**config.mk**
```make
export PLATFORM = asap7
export DESIGN_NAME = dlx_shift_issue
export DESIGN_NICKNAME = d
export VERILOG_FILES = /design/src/rtl/dlx_shift_issue.sv
export SDC_FILE = /design/constraint.sdc
export NUM_CORES = 1
export LEC_CHECK = 0
export BUFFER_PORTS_ARGS = -buffer_cell BUFx4_ASAP7_75t_R
export CORE_MARGIN = 1
export CORE_UTILIZATION = 50
export CORNER = TC
export CTS_BUF_LIST = BUFx4_ASAP7_75t_R
export DETAILED_ROUTE_END_ITERATION = 6
export GPL_TIMING_DRIVEN = 1
export PLACE_DENSITY = 0.9
export SETUP_SLACK_MARGIN = 30.0
export SLEW_MARGIN = 5
export SYNTH_ARGS = -nofsm -noshare
export SYNTH_HDL_FRONTEND = slang
export SYNTH_SLANG_ARGS = --single-unit
```
**constraint.sdc**
```tcl
# times in ps, capacitances in fF
create_clock -name clk2 -period 405 [get_ports clk2]
set_clock_uncertainty 5 [all_clocks]
set_input_delay 20.25 -clock clk2 [delete_from_list [all_inputs] [get_ports clk2]]
set_output_delay 20.25 -clock clk2 [all_outputs]
set_load 1 [all_outputs]
```
**src/rtl/dlx_shift_issue.sv**
```systemverilog
// dlx_shift_issue
// Requesting-side issue/writeback controller for the DLX shift unit.
// Decodes SLL/SRL/SRA (R-type) and SLLI/SRLI/SRAI (I-type) from the execute
// stage, drives the shift unit for SH_LATENCY+1 enabled cycles, captures the
// result and hands it to register writeback through a valid/ready handshake.
// Encodings that are not supported shifts produce a one-cycle illegal pulse.
//
// Ports:
//   clk2, rst2            clock (rising edge), async active-high reset
//   in_valid/in_ready     instruction handshake from execute
//   in_instr              32-bit DLX instruction word
//   in_rs1_val            data to shift
//   in_rs2_val            R-type shift amount in bits [4:0]
//   flush                 synchronous abort of the in-flight instruction
//   sh_en/sh_op/sh_amt/sh_in   shift unit request (op: 000 SLL, 010 SRL, 011 SRA)
//   sh_result             shift unit result
//   wb_valid/wb_ready     writeback handshake
//   wb_rd/wb_data         writeback destination and value
//   illegal               pulse: accepted instruction is not a supported shift
module dlx_shift_issue #(
    parameter int unsigned SH_LATENCY = 2
) (
    input  logic        clk2,
    input  logic        rst2,
    input  logic        in_valid,
    output logic        in_ready,
    input  logic [31:0] in_instr,
    input  logic [31:0] in_rs1_val,
    input  logic [31:0] in_rs2_val,
    input  logic        flush,
    output logic        sh_en,
    output logic [2:0]  sh_op,
    output logic [4:0]  sh_amt,
    output logic [31:0] sh_in,
    input  logic [31:0] sh_result,
    output logic        wb_valid,
    input  logic        wb_ready,
    output logic [4:0]  wb_rd,
    output logic [31:0] wb_data,
    output logic        illegal
);

    typedef enum logic [1:0] {
        ST_IDLE = 2'd0,
        ST_EXEC = 2'd1,
        ST_WB   = 2'd2
    } state_t;

    localparam logic [3:0] LAT = 4'(SH_LATENCY);

    localparam logic [2:0] OP_SLL = 3'b000;
    localparam logic [2:0] OP_SRL = 3'b010;
    localparam logic [2:0] OP_SRA = 3'b011;

    state_t      r_state;
    state_t      w_state_nxt;

    logic [3:0]  r_cnt;
    logic [4:0]  r_rd;
    logic [2:0]  r_sh_op;
    logic [4:0]  r_sh_amt;
    logic [31:0] r_sh_in;
    logic        r_in_ready;
    logic        r_sh_en;
    logic        r_wb_valid;
    logic [4:0]  r_wb_rd;
    logic [31:0] r_wb_data;
    logic        r_illegal;

    logic        w_legal;
    logic [2:0]  w_op;
    logic [4:0]  w_amt;
    logic [4:0]  w_rd;
    logic        w_take;
    logic        w_last_exec;
    logic        w_capture;

    // Instruction fields that never influence decode; the name keeps them out of unused-signal reports.
    logic        w_unused;
    assign w_unused = ^{in_rs2_val[31:5], in_instr[25:21], in_instr[10:6]};

    // Combinational decode of the instruction presented by the execute stage.
    always_comb begin
        w_legal = 1'b0;
        w_op    = OP_SLL;
        w_amt   = 5'd0;
        w_rd    = 5'd0;
        case (in_instr[31:26])
            6'h00: begin
                w_rd  = in_instr[15:11];
                w_amt = in_rs2_val[4:0];
                case (in_instr[5:0])
                    6'h04: begin w_legal = 1'b1; w_op = OP_SLL; end
                    6'h06: begin w_legal = 1'b1; w_op = OP_SRL; end
                    6'h07: begin w_legal = 1'b1; w_op = OP_SRA; end
                    default: begin w_legal = 1'b0; w_op = OP_SLL; end
                endcase
            end
            6'h14: begin w_legal = 1'b1; w_op = OP_SLL; w_rd = in_instr[20:16]; w_amt = in_instr[4:0]; end
            6'h16: begin w_legal = 1'b1; w_op = OP_SRL; w_rd = in_instr[20:16]; w_amt = in_instr[4:0]; end
            6'h17: begin w_legal = 1'b1; w_op = OP_SRA; w_rd = in_instr[20:16]; w_amt = in_instr[4:0]; end
            default: begin
                w_legal = 1'b0;
                w_op    = OP_SLL;
            end
        endcase
    end

    // Handshake and end-of-execute qualifiers; flush outranks both accept and capture.
    always_comb begin
        w_take      = in_valid & r_in_ready & ~flush;
        w_last_exec = (r_state == ST_EXEC) && (r_cnt == LAT);
        if (w_last_exec && !flush && (r_rd != 5'd0)) begin
            w_capture = 1'b1;
        end else begin
            w_capture = 1'b0;
        end
    end

    // Next-state logic for the IDLE -> EXEC -> WB sequence.
    always_comb begin
        w_state_nxt = r_state;
        case (r_state)
            ST_IDLE: begin
                if (w_take && w_legal) begin
                    w_state_nxt = ST_EXEC;
                end else begin
                    w_state_nxt = ST_IDLE;
                end
            end
            ST_EXEC: begin
                if (flush) begin
                    w_state_nxt = ST_IDLE;
                end else if (w_last_exec) begin
                    // r0 is never written, so its result is dropped here.
                    w_state_nxt = (r_rd == 5'd0) ? ST_IDLE : ST_WB;
                end else begin
                    w_state_nxt = ST_EXEC;
                end
            end
            ST_WB: begin
                if (flush || wb_ready) begin
                    w_state_nxt = ST_IDLE;
                end else begin
                    w_state_nxt = ST_WB;
                end
            end
            default: w_state_nxt = ST_IDLE;
        endcase
    end

    // State register.
    always_ff @(posedge clk2 or posedge rst2) begin
        if (rst2) begin
            r_state <= ST_IDLE;
        end else begin
            r_state <= w_state_nxt;
        end
    end

    // Handshake outputs registered from the next state so they track the state register exactly.
    always_ff @(posedge clk2 or posedge rst2) begin
        if (rst2) begin
            r_in_ready <= 1'b1;
            r_sh_en    <= 1'b0;
            r_wb_valid <= 1'b0;
            r_illegal  <= 1'b0;
        end else begin
            r_in_ready <= (w_state_nxt == ST_IDLE);
            r_sh_en    <= (w_state_nxt == ST_EXEC);
            r_wb_valid <= (w_state_nxt == ST_WB);
            r_illegal  <= (r_state == ST_IDLE) && w_take && !w_legal;
        end
    end

    // Issue operands, latency counter and writeback payload.
    always_ff @(posedge clk2 or posedge rst2) begin
        if (rst2) begin
            r_cnt     <= 4'd0;
            r_rd      <= 5'd0;
            r_sh_op   <= 3'd0;
            r_sh_amt  <= 5'd0;
            r_sh_in   <= 32'd0;
            r_wb_rd   <= 5'd0;
            r_wb_data <= 32'd0;
        end else begin
            case (r_state)
                ST_IDLE: begin
                    if (w_take && w_legal) begin
                        r_sh_op  <= w_op;
                        r_sh_amt <= w_amt;
                        r_sh_in  <= in_rs1_val;
                        r_rd     <= w_rd;
                        r_cnt    <= 4'd0;
                    end
                end
                ST_EXEC: begin
                    r_cnt <= r_cnt + 4'd1;
                    if (w_capture) begin
                        r_wb_data <= sh_result;
                        r_wb_rd   <= r_rd;
                    end
                end
                default: begin
                    r_cnt <= r_cnt;
                end
            endcase
        end
    end

    assign in_ready = r_in_ready;
    assign sh_en    = r_sh_en;
    assign sh_op    = r_sh_op;
    assign sh_amt   = r_sh_amt;
    assign sh_in    = r_sh_in;
    assign wb_valid = r_wb_valid;
    assign wb_rd    = r_wb_rd;
    assign wb_data  = r_wb_data;
    assign illegal  = r_illegal;

endmodule

```
[Word level (Yosys, flattened, before mapping)]
Index checks and enable logic that the tools add are counted.
Word-level totals
  latch bits: 0
  register bits after elaboration: 92
  output and inout bits: 81
  memories kept: 0
  memory bits (read-only): 0
  bits in writable memories: 0
Cells by class
  shifts and indexed selects: 0
  reduce and logical (&&, ||, !) cells: 20
  magnitude comparators: 0
  multiply operators: 0
  mux-type cells: 15
  eq/ne operators: 12
  add/subtract/negate cells: 1
  bitwise gates (word level): 3
  div/mod/pow operators: 0
Operators with widths (number)
  5-bit case mux with 2 select lines: 2
  6-bit by 3-bit == test with 1-bit output (second input constant): 3
  6-bit by 5-bit == test with 1-bit output (second input constant): 3
  3-bit case mux with 3 select lines: 1
  2-bit two-way mux: 4
  4-bit case mux with 2 select lines: 1
  1-bit logical AND: 6
  6-bit logical NOT: 1
  2-bit case mux with 3 select lines: 1
  2-bit AND reduction: 3
  3-bit OR reduction: 2
  5-bit logical NOT: 1
  5-bit nonzero test: 1
  4-bit by 1-bit adder with 4-bit output (second input constant): 1
  2-bit by 1-bit == test with 1-bit output (second input constant): 2
  2-bit == test (second input constant): 2
  4-bit by 2-bit == test with 1-bit output (second input constant): 1
  2-bit logical NOT: 2
  4-bit two-way mux: 1
  2-bit case mux with 2 select lines: 1
  1-bit two-way mux: 3
  1-bit bitwise AND: 2
  1-bit logical NOT: 2
  2-bit inequality test (second input constant): 1
  other kinds (4): 4

[Longest topological paths before layout]
Gate-level depths: netlist of the first run.
  depth after elaboration: 8
  gate-level depth with buffers: 7
  gate-level depth less buffers: 5

[Least setup slack after synthesis of the first run]
Ideal clock, no wire load.
  path type: reg2reg
  start point: register r_cnt[0]
  end point: register r_wb_data[18] (netlist: wb_data[18])
  arrival: 259.1 ps
  period minus slack after synthesis: 282.9 ps
  required time: 381.1 ps
  buffers on the path: 2
  cell stages (with the launch flop): 8
  setup slack: 122.1 ps
  path through: DFFASRHQNx1 -> INVx1 -> OR4x1 -> OR4x1 -> BUFx6f -> BUFx12f -> NAND2x1 -> OA21x2
Between the ends
  cells in the longest elaborated chain, start to end: 6
Ends and longest elaborated chain
  start: declaration: line 58  | logic [3:0] r_cnt;
  start signal: assignment: line 198  | r_cnt <= r_cnt + 4'd1;
  start signal: assignment: line 205  | r_cnt <= r_cnt;
  4-bit by 2-bit == test with 1-bit output: line 112  | w_last_exec = (r_state == ST_EXEC) && (r_cnt == LAT);
  1-bit logical AND: line 112
  1-bit logical AND (2 in series): line 113  | if (w_last_exec && !flush && (r_rd != 5'd0)) begin
  1-bit two-way mux: line 113
  2-bit AND reduction (no line)
  end signal: assignment: line 200  | r_wb_data <= sh_result;
  end: declaration: line 67  | logic [31:0] r_wb_data;
Every way passes these cells.
A chain may end at the register's enable or synchronous reset.

[Worst setup path in the final report of the first run]
  start point: register r_cnt[0]
  end point: register r_wb_data[28] (netlist: wb_data[28])
Same word-level chain as after synthesis.

==> reports/results.env, run 1 <==
ROW_CNT=40
TIGHTESTPINTRANSITION_PS=214
UTILIZATION_PCT=80.7
CLK_PIN_SLEW_WORST_PATHS_PS=24
HTREE_NUM_LEVELS=3
GRT_MAX_DEGREE=75
CRITPATHCAPTURETYPE='flop'
OUTCOME='finished, final reports clean'
YS.FLOP_TYPE='DFFASRHQNx1_ASAP7_75t_R'
FF_LATCH_AREA_UM2=33.7
TIMING.HOLD.WORST_ENDPOINT='sh_op[0]'
TRITONCTS_CLOCK_TREE='built'
DIE_OUTLINE_HEIGHT_UM=13.1
CELL_COUNT_AFTER_SYNTHESIS=423
MAX_SLEW_MARGIN_PCT=33.1
REG2REG_SETUP_SLACK_PS=53
YS_FF_LATCH=89
DETAIL_ROUTE.ITER0.VIOLATIONS=122
WL_M2_UM=492
YS_TYPES=27
CORE_AREA_UM2=119
MAX-CAP-VIOLATIONS=0
REGTOREGENDPOINT='wb_data[28]'
FINAL_SLEW_VIOL_COUNT=0
GRT_PASS1_WL_UM=2520
P_TOTAL_uW=676
IOPINCOUNT=214
GLOBALROUTE.TOTALOVERFLOW=0
P_LEAK_uW=0.0737
CTS_MAX_PATH_BUFFERS=2
PATH_DEPTH_OF_THE_WORST_REG2REG_PATH=6
POWER.IR.VDD_WORST_mV=4.62
WORSTPATHMAXFANOUT=74
WL_PER_CELL_UM=1.72
CRITPATHKIND='reg -> reg'
DP_HPWL_UM=1000
SYNTH_COMPOUND_AREA_SHARE_PCT=23.6
DIE-WIDTH_UM=13.1
CRITICAL-PATH-MAX-STAGE-DELAY_PS=77
MULTI_INPUT_COMB_AREA_UM2=20.7
YS_SEQ_AREA_SHARE_PCT=55.1
CP_CELL_SEQUENCE='INVx1 -> OR4x1 -> OR4x1 -> BUFx6f -> NAND2x1 -> OA21x2'
AREA_DELTA_SYNTH_FINAL_PCT=56.8
CLKLATENCYLATEPIN_PS=63
RR_STARTPOINT='r_cnt[0]'
UNREPAIRED_SETUP_ENDPOINTS_AFTER_GLOBAL_ROUTING='no'
ROUTE.M3.WL_UM=791
FINAL.SETUP.WORST_SLACK_PS=52.7
WORSTHOLDSTART='in_instr[26]'
DOMINANT_COMBINATIONAL_CELL_FAMILY_BY_AREA_AFTER_SYNTHESIS='compound AO/OA/AOI/OAI gates'
MAX_STAGE_DELAY_CELL_WORST_PATH='DFFASRHQNx1_ASAP7_75t_R'
WORST-ENDPOINT-REQUIRED_PS=446
SYNTH-WARNING-COUNT=1
SYN_AREA_UM2=61.2
DRT-TOTAL-WL_UM=1580
CELLPOWERDENSITY_nW_PER_UM2=7040
M4WIRELENGTH_UM=229
CTS-ROOT-BUF='BUFx4_ASAP7_75t_R'
FILLER_CELL_COUNT=493
GRTUSAGETOTAL_PCT=11.5
GP_CONGESTION=0.558
SETUP.WORST_PATH.START_CLASS='flop'
ROUTED.TOP_LAYER='M5'
YOSYS.AREA_SHARE.SIMPLE_PCT=9.88
MIN_PERIOD_PS=352
FMAX_GHz=2.84
SYNTH-ADDER-AREA-SHARE_PCT=0
CTS_MADE_BUFFERS=9
LAYOUT.NETS=963
SETUP-VIOLATIONS-FINAL=0
FIN_CRIT_SH_PCT=87.0
PATH_COMMON_CELL='OR4x1_ASAP7_75t_R'
HOLD_VIOLATION_TOTAL_FROM_THE_FINAL_REPORT=0
SETUP_TOTAL_NEGATIVE_SLACK_PS=0
WHS_PATH_DEPTH=3
VIAS_IN_THE_FIRST_GLOBAL_ROUTE=5335
DETAILEDROUTE.FIRSTPASSITERATIONCOUNT=3
CTS_SINKS=89
ASYNC_S_R_FF_SHARE_SYNTH_PCT=100
DRC=0
OVERALL_VIA_COUNT_FROM_DETAIL_ROUTE=5406
SYN_AVG_CELL_AREA_UM2=0.145
SYNTHXORXNORAREAFRAC_PCT=0.262
DRIVE_ABOVE_1_SHARE_PCT=52.6
DETAIL_ROUTE.VIAS_PER_CELL=5.91
START_UTIL_PCT=51.5
ANTENNA-DIODE-COUNT=0
WORST_HOLD_PATH_TYPE='in -> reg'
PLACEMENT.SETUP.WORST_SLACK_PS=82.3
IO_BUFFER_COUNT=175
DIE_AREA_UM2=171
DRT.ANTENNA.VIOLATING_NETS=0
CRITICAL_PATH_ARRIVAL_PS=393
worst max-delay path by stage:
stage | endpoint | start | depth (start not counted) | slack (ps)
6_report | wb_data[28] | r_cnt[0] | 6 | 53
3_3_place_gp | wb_data[4] | r_cnt[0] | 6 | 90
2_1_floorplan | in_ready | rst2 | 1 | 40
3_5_place_dp | wb_data[16] | r_cnt[0] | 6 | 82
4_1_cts | wb_data[16] | r_cnt[0] | 6 | 78
5_1_grt | wb_data[30] | r_cnt[0] | 6 | 52
repair_timing:
action | in CTS | in global routing
hold buffers | 146 | 7
setup buffers | 0 | 0
hold endpoints to repair | 85 | 5
resized for setup | 0 | 0
stage by stage:
stage	hold WS, ps	instances	area [um^2]
final	3.64	915	96.0
after global routing	0.00757	915	96.0
after CTS	0.0147	908	95.5
after detailed placement	50.0	746	83.3
after global placement	49.9	746	83.3
after floorplan	25.0	511	65.1
synthesized netlist by cell type (2+ instances only):
library cell	n	area share (%)
AND3x1_ASAP7_75t_R	4	0.57
AND2x2_ASAP7_75t_R	3	0.43
BUFx2_ASAP7_75t_R	17	2.0
BUFx12f_ASAP7_75t_R	3	1.3
NAND2x1_ASAP7_75t_R	45	6.4
BUFx3_ASAP7_75t_R	4	0.57
AND4x1_ASAP7_75t_R	4	0.67
DFFASRHQNx1_ASAP7_75t_R	89	55
NOR2x1_ASAP7_75t_R	3	0.43
AO22x1_ASAP7_75t_R	10	2.1
OAI21x1_ASAP7_75t_R	2	0.38
OR4x1_ASAP7_75t_R	3	0.50
INVx1_ASAP7_75t_R	95	6.8
AO21x1_ASAP7_75t_R	46	6.6
OA21x2_ASAP7_75t_R	81	14
OR3x1_ASAP7_75t_R	3	0.43
critical path, delay by kind of cell, from the launching register on:
family          cells  cell delay, ps
compound gates      1              27
flops               1              77
buf+inv             2              58
simple gates        3             128
registers in the layout, summed over array words and instances, names as in the netlist:
register / count
sh_in: 32
wb_data: 32
r_rd: 5
sh_amt: 5
wb_rd: 5
r_cnt: 4
r_state: 2
sh_op: 2
illegal: 1
in_ready: 1
logic make-up (layout without fill, tap and decap cells):
kind of cell,after synthesis,count (layout)
flip-flops,89,89
other,2,90
buffers and inverters,121,445
XOR/XNOR,1,1
AND/OR/NAND/NOR,67,67
AO/OA/AOI/OAI,143,143
cells in the final DEF, fill, tap and decap left out, drive strengths merged, types with 2 or more instances in the layout:
cell and instances:
AND2 4, AND3 4, AND4 4, AO21 46
AO22 10, BUF 346, DFFASRHQN 89, INV 99
NAND2 45, NOR2 3, OA21 81, OAI21 2
OR3 3, OR4 3, TIEHI 89
cell type report:
class	instances	share of cell area, %
multi-input cells	211	21.5
clock buffers	13	1.38
clock inverters	3	0.228
tie cells	90	4.10
inverters	96	4.42
flip-flops and latches	89	35.1
repair buffers	333	30.8
well taps	80	2.43
per-layer routing:
layer / GRT usage, % / vias to the layer above
M7: 0 / -
M6: 0 / 0
M5: 3.27 / 0
M4: 5.31 / 84
M3: 23.8 / 450
M2: 24.2 / 2816
M1: - / 2056
where the power goes:
group	leakage, uW	internal (uW)	switching (uW)
combinational	0.0561	158	92.0
sequential	0.0159	267	16.9
clock	0.00178	60.2	81.8
Note: power is estimated with default switching activity, not from simulation.
==> run 2, diff against run 1 <==
--- a/config.mk
+++ b/config.mk
@@ -5,6 +5,7 @@
 export SDC_FILE = /design/constraint.sdc
 export NUM_CORES = 1
 export LEC_CHECK = 0
+export ABC_AREA = 1
 export BUFFER_PORTS_ARGS = -buffer_cell BUFx4_ASAP7_75t_R
 export CORE_MARGIN = 1
 export CORE_UTILIZATION = 50
@@ -12,7 +13,7 @@
 export CTS_BUF_LIST = BUFx4_ASAP7_75t_R
 export DETAILED_ROUTE_END_ITERATION = 6
 export GPL_TIMING_DRIVEN = 1
-export PLACE_DENSITY = 0.9
+export PLACE_DENSITY = 0.87
 export SETUP_SLACK_MARGIN = 30.0
 export SLEW_MARGIN = 5
 export SYNTH_ARGS = -nofsm -noshare
==> run 2 against run 1 <==
  * The flow now finishes with violations (hold timing)
  * Combinational power grew 15%
  * Utilization decreased by 5.2 points
  * Setup slack improved by 35 ps
  * Design area up 17%
  * Non-clock buffer count is 24 higher
  * Routed wire length rose by 18%
  * Final cell count rose by 9.6%
  * Critical path type unchanged
  * Largest cell class is now multi-input combinational cells
  * Largest power group unchanged
==> reports/results.env, run 2 <==
VIOLATIONS='hold timing'
SYN_AVG_CELL_AREA_UM2=0.158  # was 0.145 um^2
ANTENNA-DIODE-COUNT=0  # unchanged
YS_TYPES=27  # unchanged
TIGHTESTPINTRANSITION_PS=229  # was 214 ps
SYNTHTOPCELLSBYCOUNT='95 x INVx1_ASAP7_75t_R, 89 x DFFASRHQNx1_ASAP7_75t_R, 73 x NAND3x1_ASAP7_75t_R'  # was 95 x INVx1_ASAP7_75t_R, 89 x DFFASRHQNx1_ASAP7_75t_R, 81 x OA21x2_ASAP7_75t_R
WL_PER_CELL_UM=1.85  # was 1.72 um
LAYOUT.NETS=1041  # was 963
DIE_OUTLINE_HEIGHT_UM=14.3  # was 13.1 um
SETUP.WORST_PATH.START_CLASS='flop'  # unchanged
PATH_DEPTH_OF_THE_WORST_REG2REG_PATH=7  # was 6
DIE_AREA_UM2=205  # was 171 um^2
CTS_SINKS=89  # unchanged
FINAL.SETUP.WORST_SLACK_PS=87.2  # was 52.7 ps
HOLD_VIOLATION_TOTAL_FROM_THE_FINAL_REPORT=2  # was 0
FMAX_GHz=3.15  # was 2.84 GHz
SYNTH_MOST_COMMON_CELL='INVx1_ASAP7_75t_R'  # unchanged
P_LEAK_uW=0.0946  # was 0.0737 uW
SETUP_TOTAL_NEGATIVE_SLACK_PS=0  # unchanged
FINAL_SLEW_VIOL_COUNT=0  # unchanged
CRITPATHCAPTURETYPE='flop'  # unchanged
ASYNC_S_R_FF_SHARE_SYNTH_PCT=100  # unchanged
OUTCOME='finished, violations left'  # was finished, final reports clean
DETAIL_ROUTE.ITER0.VIOLATIONS=159  # was 122
GLOBALROUTEM2UTIL_PCT=22.8  # was 24.2%
DIE-WIDTH_UM=14.3  # was 13.1 um
START_UTIL_PCT=50.9  # was 51.5%
CTS-ROOT-BUF='BUFx4_ASAP7_75t_R'  # unchanged
FILLER_CELL_COUNT=587  # was 493
YS_FF_LATCH=89  # unchanged
IO_BUFFER_COUNT=175  # unchanged
DRC=0  # unchanged
CELLPOWERDENSITY_nW_PER_UM2=6490  # was 7040 nW/um^2
SYNTH_TOP_AREA_SHARE_PCT=44.5  # was 55.1%
VIAS_IN_THE_FIRST_GLOBAL_ROUTE=6069  # was 5335
RR_STARTPOINT='r_state[1]'  # was r_cnt[0]
MIN_PERIOD_PS=318  # was 352 ps
DRIVE_ABOVE_1_SHARE_PCT=49.3  # was 52.6%
MAX_SLEW_MARGIN_PCT=28.4  # was 33.1%
GLOBALROUTE.TOTALOVERFLOW=0  # unchanged
PLACEMENT.SETUP.WORST_SLACK_PS=91.7  # was 82.3 ps
DRT.ANTENNA.VIOLATING_NETS=0  # unchanged
GR-USAGE-M4_PCT=3.04  # was 5.31%
SYN_AREA_UM2=75.9  # was 61.2 um^2
TRITONCTS_CLOCK_TREE='built'  # unchanged
HTREE_NUM_LEVELS=3  # unchanged
WORSTPATHMAXFANOUT=14  # was 74
MAX-CAP-VIOLATIONS=0  # unchanged
YS.FLOP_TYPE='DFFASRHQNx1_ASAP7_75t_R'  # unchanged
CRITPATHKIND='reg -> reg'  # unchanged
DRT-TOTAL-WL_UM=1850  # was 1580 um
DETAIL_ROUTE.VIAS_PER_CELL=6.08  # was 5.91
ROW_CNT=45  # was 40
YS_SEQ_AREA_SHARE_PCT=44.5  # was 55.1%
REG2REG_SETUP_SLACK_PS=87  # was 53 ps
POSTCTSSETUPREPAIRBUFS=0  # unchanged
GRT_PASS1_WL_UM=2980  # was 2520 um
GRT_MAX_DEGREE=62  # was 75
CRITICAL_PATH_ARRIVAL_PS=361  # was 393 ps
GRTUSAGETOTAL_PCT=11.1  # was 11.5%
FIN_CRIT_SH_PCT=78.5  # was 87.0%
WORST_HOLD_PATH_TYPE='in -> async'  # was in -> reg
WORST-ENDPOINT-REQUIRED_PS=448  # was 446 ps
GLOBALROUTE.BUSIESTLAYER='M3'  # was M2
POWER.IR.VDD_WORST_mV=2.85  # was 4.62 mV
CLKLATENCYLATEPIN_PS=64  # was 63 ps
LAYOUT.CELLS.MOST_COMMON='BUFx4_ASAP7_75t_R'  # unchanged
SYNTH-WARNING-COUNT=1  # unchanged
OVERALL_VIA_COUNT_FROM_DETAIL_ROUTE=6097  # was 5406
UNREPAIRED_SETUP_ENDPOINTS_AFTER_GLOBAL_ROUTING='no'  # unchanged
REGTOREGENDPOINT='sh_amt[0]'  # was wb_data[28]
SETUP-VIOLATIONS-FINAL=0  # unchanged
SYNTH_TOP_CELL_BY_AREA='DFFASRHQNx1_ASAP7_75t_R'  # unchanged
GRT_USE_M3_PCT=24.2  # was 23.8%
AREA_DELTA_SYNTH_FINAL_PCT=48.3  # was 56.8%
UTILIZATION_PCT=75.5  # was 80.7%
SYNTH_TOP_CELLS_BY_AREA='DFFASRHQNx1_ASAP7_75t_R 44%, NAND3x1_ASAP7_75t_R 15%, NAND2x2_ASAP7_75t_R 12%, OAI21x1_ASAP7_75t_R 6.8%, INVx1_ASAP7_75t_R 5.5%'  # was DFFASRHQNx1_ASAP7_75t_R 55%, OA21x2_ASAP7_75t_R 14%, INVx1_ASAP7_75t_R 6.8%, AO21x1_ASAP7_75t_R 6.6%, NAND2x1_ASAP7_75t_R 6.4%
LAYOUT.CELLS.MOST_COMMON_LIST='185 x BUFx4_ASAP7_75t_R, 173 x BUFx2_ASAP7_75t_R, 94 x INVx1_ASAP7_75t_R, 89 x DFFASRHQNx1_ASAP7_75t_R, 89 x TIEHIx1_ASAP7_75t_R'  # was 188 x BUFx4_ASAP7_75t_R, 153 x BUFx2_ASAP7_75t_R, 94 x INVx1_ASAP7_75t_R, 89 x DFFASRHQNx1_ASAP7_75t_R, 89 x TIEHIx1_ASAP7_75t_R
CTS_MAX_PATH_BUFFERS=2  # unchanged
HOLD_SLACK_PS=-1.07  # was 3.64 ps
DP_HPWL_UM=1170  # was 1000 um
GP_CONGESTION=0.561  # was 0.558
CLK_PIN_SLEW_WORST_PATHS_PS=25  # was 24 ps
CELL_COUNT_AFTER_SYNTHESIS=480  # was 423
CORE_AREA_UM2=149  # was 119 um^2
DETAILEDROUTE.FIRSTPASSITERATIONCOUNT=4  # was 3
IOPINCOUNT=214  # unchanged
CTS_MADE_BUFFERS=9  # unchanged
## run 2: cell types whose count changed after synthesis, moves of 24 or more
cell	delta
AOI21x1_ASAP7_75t_R	+24
NAND2x1_ASAP7_75t_R	-30
AO21x1_ASAP7_75t_R	-44
OA21x2_ASAP7_75t_R	-81
NAND2x2_ASAP7_75t_R	+62
NAND3x1_ASAP7_75t_R	+73
OAI21x1_ASAP7_75t_R	+42
## run 2: cell families after synthesis
group | share of synthesized area [%]
buffers and inverters | 9.78
and+or+nand+nor | 32.8
AOI/OAI and AO/OA | 12.6
other | 0.115
DFF | 44.5
xor gates and xnor gates | 0.211
## run 2: report_power, final
group / internal [uW] / switching [uW] / leakage [uW]
sequential: 276 / 26.3 / 0.0160
combinational: 147 / 140 / 0.0769
clock: 50.1 / 89.1 / 0.00165
## run 2: cell type report
class / instances / area (um^2) / share of cell area (%)
clock buffer: 10 / 1.02 / 0.907
clock inverter: 6 / 0.437 / 0.389
inverter: 101 / 4.56 / 4.06
multi-input combinational: 260 / 34.6 / 30.8
sequential: 89 / 33.7 / 30.0
tap: 90 / 2.62 / 2.33
tie: 90 / 3.94 / 3.50
timing repair buffer: 357 / 31.6 / 28.0
## run 2: through the flow
| stage | power [uW] | instance area, um^2 | std cells |
|---|---|---|---|
| after detailed placement | 562 | 98.4 | 814 |
| after CTS | 728 | 112 | 997 |
| final | 730 | 112 | 1003 |
| after floorplan | 456 | 79.7 | 568 |
| after global routing | 755 | 112 | 1003 |
| after global placement | 556 | 98.4 | 814 |
## run 2: repair_timing
action / in CTS / in global routing
endpoints found under the hold margin: 123 / 6
hold buffers: 167 / 6
resized for setup: 0 / 0
## run 2: per-layer routing
layer  wire (um)  vias to the layer above  part of all wire [%]
M1             -                     2253                     -
M7             0                        -                     0
M3           996                      444                    54
M4           177                       93                   9.6
M5            87                        0                   4.7
M6             0                        0                     0
M2           591                     3307                    32
## run 2: worst max-delay path by stage
stage               start   endpoint  slack, ps  cells after the start
2_1_floorplan        rst2   in_ready         40                      1
3_3_place_gp   r_state[1]   sh_in[9]         96                      7
3_5_place_dp   r_state[1]  sh_in[13]         92                      7
4_1_cts        r_state[1]  sh_amt[2]         89                      7
5_1_grt        r_state[1]  sh_amt[4]         75                      7
6_report       r_state[1]  sh_amt[0]         87                      7
## run 2: worst max-delay path, stage by stage (launching register included)
cell and delay (ps):
DFFASRHQNx1_ASAP7_75t_R 72, INVx3_ASAP7_75t_R 17, OR4x1_ASAP7_75t_R 30, NOR2x2_ASAP7_75t_R 20, NAND2x2_ASAP7_75t_R 64, INVx3_ASAP7_75t_R 49
AOI21x1_ASAP7_75t_R 18, BUFx2_ASAP7_75t_R 20
==> run 3, diff against run 2 <==
--- a/config.mk
+++ b/config.mk
@@ -8,12 +8,12 @@
 export ABC_AREA = 1
 export BUFFER_PORTS_ARGS = -buffer_cell BUFx4_ASAP7_75t_R
 export CORE_MARGIN = 1
-export CORE_UTILIZATION = 50
+export CORE_UTILIZATION = 48
 export CORNER = TC
 export CTS_BUF_LIST = BUFx4_ASAP7_75t_R
 export DETAILED_ROUTE_END_ITERATION = 6
 export GPL_TIMING_DRIVEN = 1
-export PLACE_DENSITY = 0.87
+export PLACE_DENSITY = 0.88
 export SETUP_SLACK_MARGIN = 30.0
 export SLEW_MARGIN = 5
 export SYNTH_ARGS = -nofsm -noshare
==> constraint.sdc (replaced) <==
# times in ps, capacitances in fF
create_clock -name clk2 -period 260 [get_ports clk2]
set_clock_uncertainty 5 [all_clocks]
set_input_delay 13 -clock clk2 [delete_from_list [all_inputs] [get_ports clk2]]
set_output_delay 13 -clock clk2 [all_outputs]
set_load 1 [all_outputs]
==> run 3 against run 2 <==
  * The flow now finishes without violations
  * Setup slack got worse by 83 ps
  * Count of clock-buffer cells in the layout is 1 lower
  * Largest power group is now combinational cells
  * Largest cell class is now buffers
  * Combinational power up 72%
  * Final cell count rose by 4.7%
  * Highest routed layer unchanged
  * Critical endpoint is now sh_in[10]
  * Clock power is 46% higher
  * Design area rose by 11%
==> reports/results.env, run 3 (synthesis results as in run 2) <==
MAX-CAP-VIOLATIONS=0  # unchanged
LAYOUT.CELLS.MOST_COMMON_LIST='184 x BUFx4_ASAP7_75t_R, 180 x BUFx2_ASAP7_75t_R, 93 x INVx1_ASAP7_75t_R, 89 x DFFASRHQNx1_ASAP7_75t_R, 89 x TIEHIx1_ASAP7_75t_R'  # was 185 x BUFx4_ASAP7_75t_R, 173 x BUFx2_ASAP7_75t_R, 94 x INVx1_ASAP7_75t_R, 89 x DFFASRHQNx1_ASAP7_75t_R, 89 x TIEHIx1_ASAP7_75t_R
PATH_COMMON_CELL='NAND2x2_ASAP7_75t_R'  # was INVx3_ASAP7_75t_R
SETUP-VIOLATIONS-FINAL=0  # unchanged
DRC=0  # unchanged
TIGHTESTPINTRANSITION_PS=128  # was 229 ps
TRITONCTS_CLOCK_TREE='built'  # unchanged
DIE-WIDTH_UM=14.6  # was 14.3 um
IOPINCOUNT=214  # unchanged
GRT_MAX_DEGREE=45  # was 62
HTREE_NUM_LEVELS=3  # unchanged
FIN_CRIT_SH_PCT=98.5  # was 78.5%
GRT_PASS1_WL_UM=3080  # was 2980 um
WORST-ENDPOINT-REQUIRED_PS=315  # was 448 ps
VIAS_IN_THE_FIRST_GLOBAL_ROUTE=6370  # was 6069
WORSTPATHMAXFANOUT=5  # was 14
MAX_SLEW_MARGIN_PCT=60.1  # was 28.4%
DETAIL_ROUTE.ITER0.VIOLATIONS=79  # was 159
HOLD_VIOLATION_TOTAL_FROM_THE_FINAL_REPORT=0  # was 2
CLKLATENCYLATEPIN_PS=64  # about the same
MIN_PERIOD_PS=256  # was 318 ps
UNREPAIRED_SETUP_ENDPOINTS_AFTER_GLOBAL_ROUTING='yes'  # was no
CP_CELL_SEQUENCE='INVx3 -> OR4x1 -> NOR2x2 -> NAND2x2 -> BUFx6f -> BUFx24 -> NAND2x2 -> NAND2x2'  # was INVx3 -> OR4x1 -> NOR2x2 -> NAND2x2 -> INVx3 -> AOI21x1 -> BUFx2
CTS_MAX_PATH_BUFFERS=2  # unchanged
POWER_SWITCHING_SHARE_PCT=36.3  # was 35.0%
LAYOUT.NETS=1088  # was 1041
CORE_AREA_UM2=156  # was 149 um^2
CELLPOWERDENSITY_nW_PER_UM2=9340  # was 6490 nW/um^2
AREA_DELTA_SYNTH_FINAL_PCT=64.7  # was 48.3%
ROW_CNT=46  # was 45
CELL_INTERNAL_PWR_uW=743  # was 474 uW
CLOCK_POWER_SHARE_PCT=17.4  # was 19.1%
ANTENNA-DIODE-COUNT=0  # unchanged
GLOBALROUTE.TOTALOVERFLOW=0  # unchanged
M4WIRELENGTH_UM=184  # was 177 um
START_UTIL_PCT=48.8  # was 50.9%
DRIVE_ABOVE_1_SHARE_PCT=55.6  # was 49.3%
FILLER_CELL_COUNT=558  # was 587
CRITICAL_PATH_ARRIVAL_PS=311  # was 361 ps
DETAILEDROUTE.FIRSTPASSITERATIONCOUNT=4  # unchanged
POWER_SWITCHING_uW=424  # was 256 uW
WORST_HOLD_PATH_TYPE='in -> reg'  # was in -> async
CTS_MADE_BUFFERS=9  # unchanged
DRT-TOTAL-WL_UM=2010  # was 1850 um
ROUTE.M3.WL_UM=1110  # was 996 um
OUTCOME='finished, final reports clean'  # was finished, violations left
P_TOTAL_uW=1170  # was 730 uW
P_LEAK_uW=0.119  # was 0.0946 uW
CRITPATHKIND='reg -> reg'  # unchanged
FINAL.SETUP.WORST_SLACK_PS=3.94  # was 87.2 ps
DIE_OUTLINE_HEIGHT_UM=14.6  # was 14.3 um
WL_PER_CELL_UM=1.92  # was 1.85 um
POWER.IR.VDD_WORST_mV=4.52  # was 2.85 mV
DP_HPWL_UM=1280  # was 1170 um
COMBPWRFRAC_PCT=42.5  # was 39.4%
CRITICAL-PATH-MAX-STAGE-DELAY_PS=70  # was 72 ps
DIE_AREA_UM2=212  # was 205 um^2
LAYOUT.CELLS.MOST_COMMON='BUFx4_ASAP7_75t_R'  # unchanged
OVERALL_VIA_COUNT_FROM_DETAIL_ROUTE=6183  # was 6097
CTS-ROOT-BUF='BUFx4_ASAP7_75t_R'  # unchanged
WL_M2_UM=626  # was 591 um
MAX_STAGE_DELAY_CELL_WORST_PATH='DFFASRHQNx1_ASAP7_75t_R'  # unchanged
GRTUSAGETOTAL_PCT=11.3  # was 11.1%
CLK_PIN_SLEW_WORST_PATHS_PS=26  # was 25 ps
PLACEMENT.SETUP.WORST_SLACK_PS=0.495  # was 91.7 ps
DETAIL_ROUTE.VIAS_PER_CELL=5.89  # was 6.08
SETUP.WORST_PATH.START_CLASS='flop'  # unchanged
GP_CONGESTION=0.550  # was 0.561
FINAL_SLEW_VIOL_COUNT=0  # unchanged
CRITPATHCAPTURETYPE='flop'  # unchanged
CTS_SINKS=89  # unchanged
DRT.ANTENNA.VIOLATING_NETS=0  # unchanged
FMAX_GHz=3.91  # was 3.15 GHz
IO_BUFFER_COUNT=175  # unchanged
POWER.SEQUENTIAL.FRACTION_PCT=40.1  # was 41.5%
==> run 3: cell types whose count changed in the layout (fill, tap and decap cells not counted), moves of 2 or more <==
| cell | delta |
|---|---|
| NAND3x1_ASAP7_75t_R | -33 |
| NAND3x2_ASAP7_75t_R | +33 |
| BUFx12f_ASAP7_75t_R | +12 |
| BUFx3_ASAP7_75t_R | +11 |
| BUFx2_ASAP7_75t_R | +7 |
| BUFx4f_ASAP7_75t_R | +5 |
| BUFx6f_ASAP7_75t_R | +5 |
| BUFx10_ASAP7_75t_R | +3 |
| AND3x1_ASAP7_75t_R | -2 |
| AND3x4_ASAP7_75t_R | +2 |
| BUFx16f_ASAP7_75t_R | +2 |
==> run 3: final cells by class <==
type                    instances  area [um^2]  area share (%)
clock inverters                 5        0.335           0.268
flip-flops and latches         89         33.7            27.0
repair buffers                404         39.4            31.5
well taps                      92         2.68            2.15
inverters                     101         4.58            3.66
multi-input cells             260         39.4            31.5
clock buffers                   9        0.919           0.735
tie cells                      90         3.94            3.15
==> run 3: critical path: cells and delay by family (launching register included) <==
family,cells,cell delay (ps)
buf+inv,3,65
flops,1,70
simple gates,5,104
==> run 3: path summary, 6_finish.rpt <==
check | slack, ps | cells after the start | end | start
setup / recovery | 4 | 8 | sh_in[10] | r_state[1]
hold / removal | 3 | 5 | r_rd[1] | in_instr[12]
setup reg to reg | 4 | 8 | sh_in[10] | r_state[1]
hold reg to reg | 51 | 1 | wb_rd[0] | wb_rd[0]
max in group asynchronous | 144 | 5 | r_rd[3] | rst2
min in group asynchronous | 11 | 4 | wb_data[20] | rst2
==> run 3: per-stage QoR <==
step | setup TNS, ps | instances | hold WS (ps) | utilization, % | cell area, um^2
floorplan | -450 | 568 | 13.6 | - | 83.8
global placement | 0 | 833 | 40.1 | 66.8 | 104
finish | 0 | 1050 | 3.07 | 80.3 | 125
detailed placement | 0 | 833 | 40.5 | 66.8 | 104
global route | -42.8 | 1050 | -0.0378 | 80.3 | 125
CTS | 0 | 1034 | -15.5 | 78.3 | 122
==> run 3: repair_timing <==
action                                  CTS  global route
gates cloned                              5             4
gates resized for setup                  39            27
endpoints found under the setup margin   85            86
setup buffers                             8             6
hold buffers                            174             6
pin swaps                                 3             6
endpoints found under the hold margin   115             6
==> run 3: routing by layer <==
layer | vias up | global-route usage [%] | part of all wire, %
M2 | 3373 | 21.8 | 31
M5 | 0 | 3.55 | 4.7
M1 | 2315 | - | -
M4 | 96 | 3.18 | 9.1
M6 | 0 | 0 | 0
M7 | - | 0 | 0
M3 | 399 | 26.0 | 55
==> run 3: power by group through the flow <==
stage / logic, uW / registers, uW / clock network (uW)
after floorplan: 250 / 477 / 0
after global placement: 422 / 476 / 0
after detailed placement: 430 / 479 / 0
after CTS: 479 / 468 / 203
after global routing: 516 / 472 / 216
final: 496 / 468 / 203
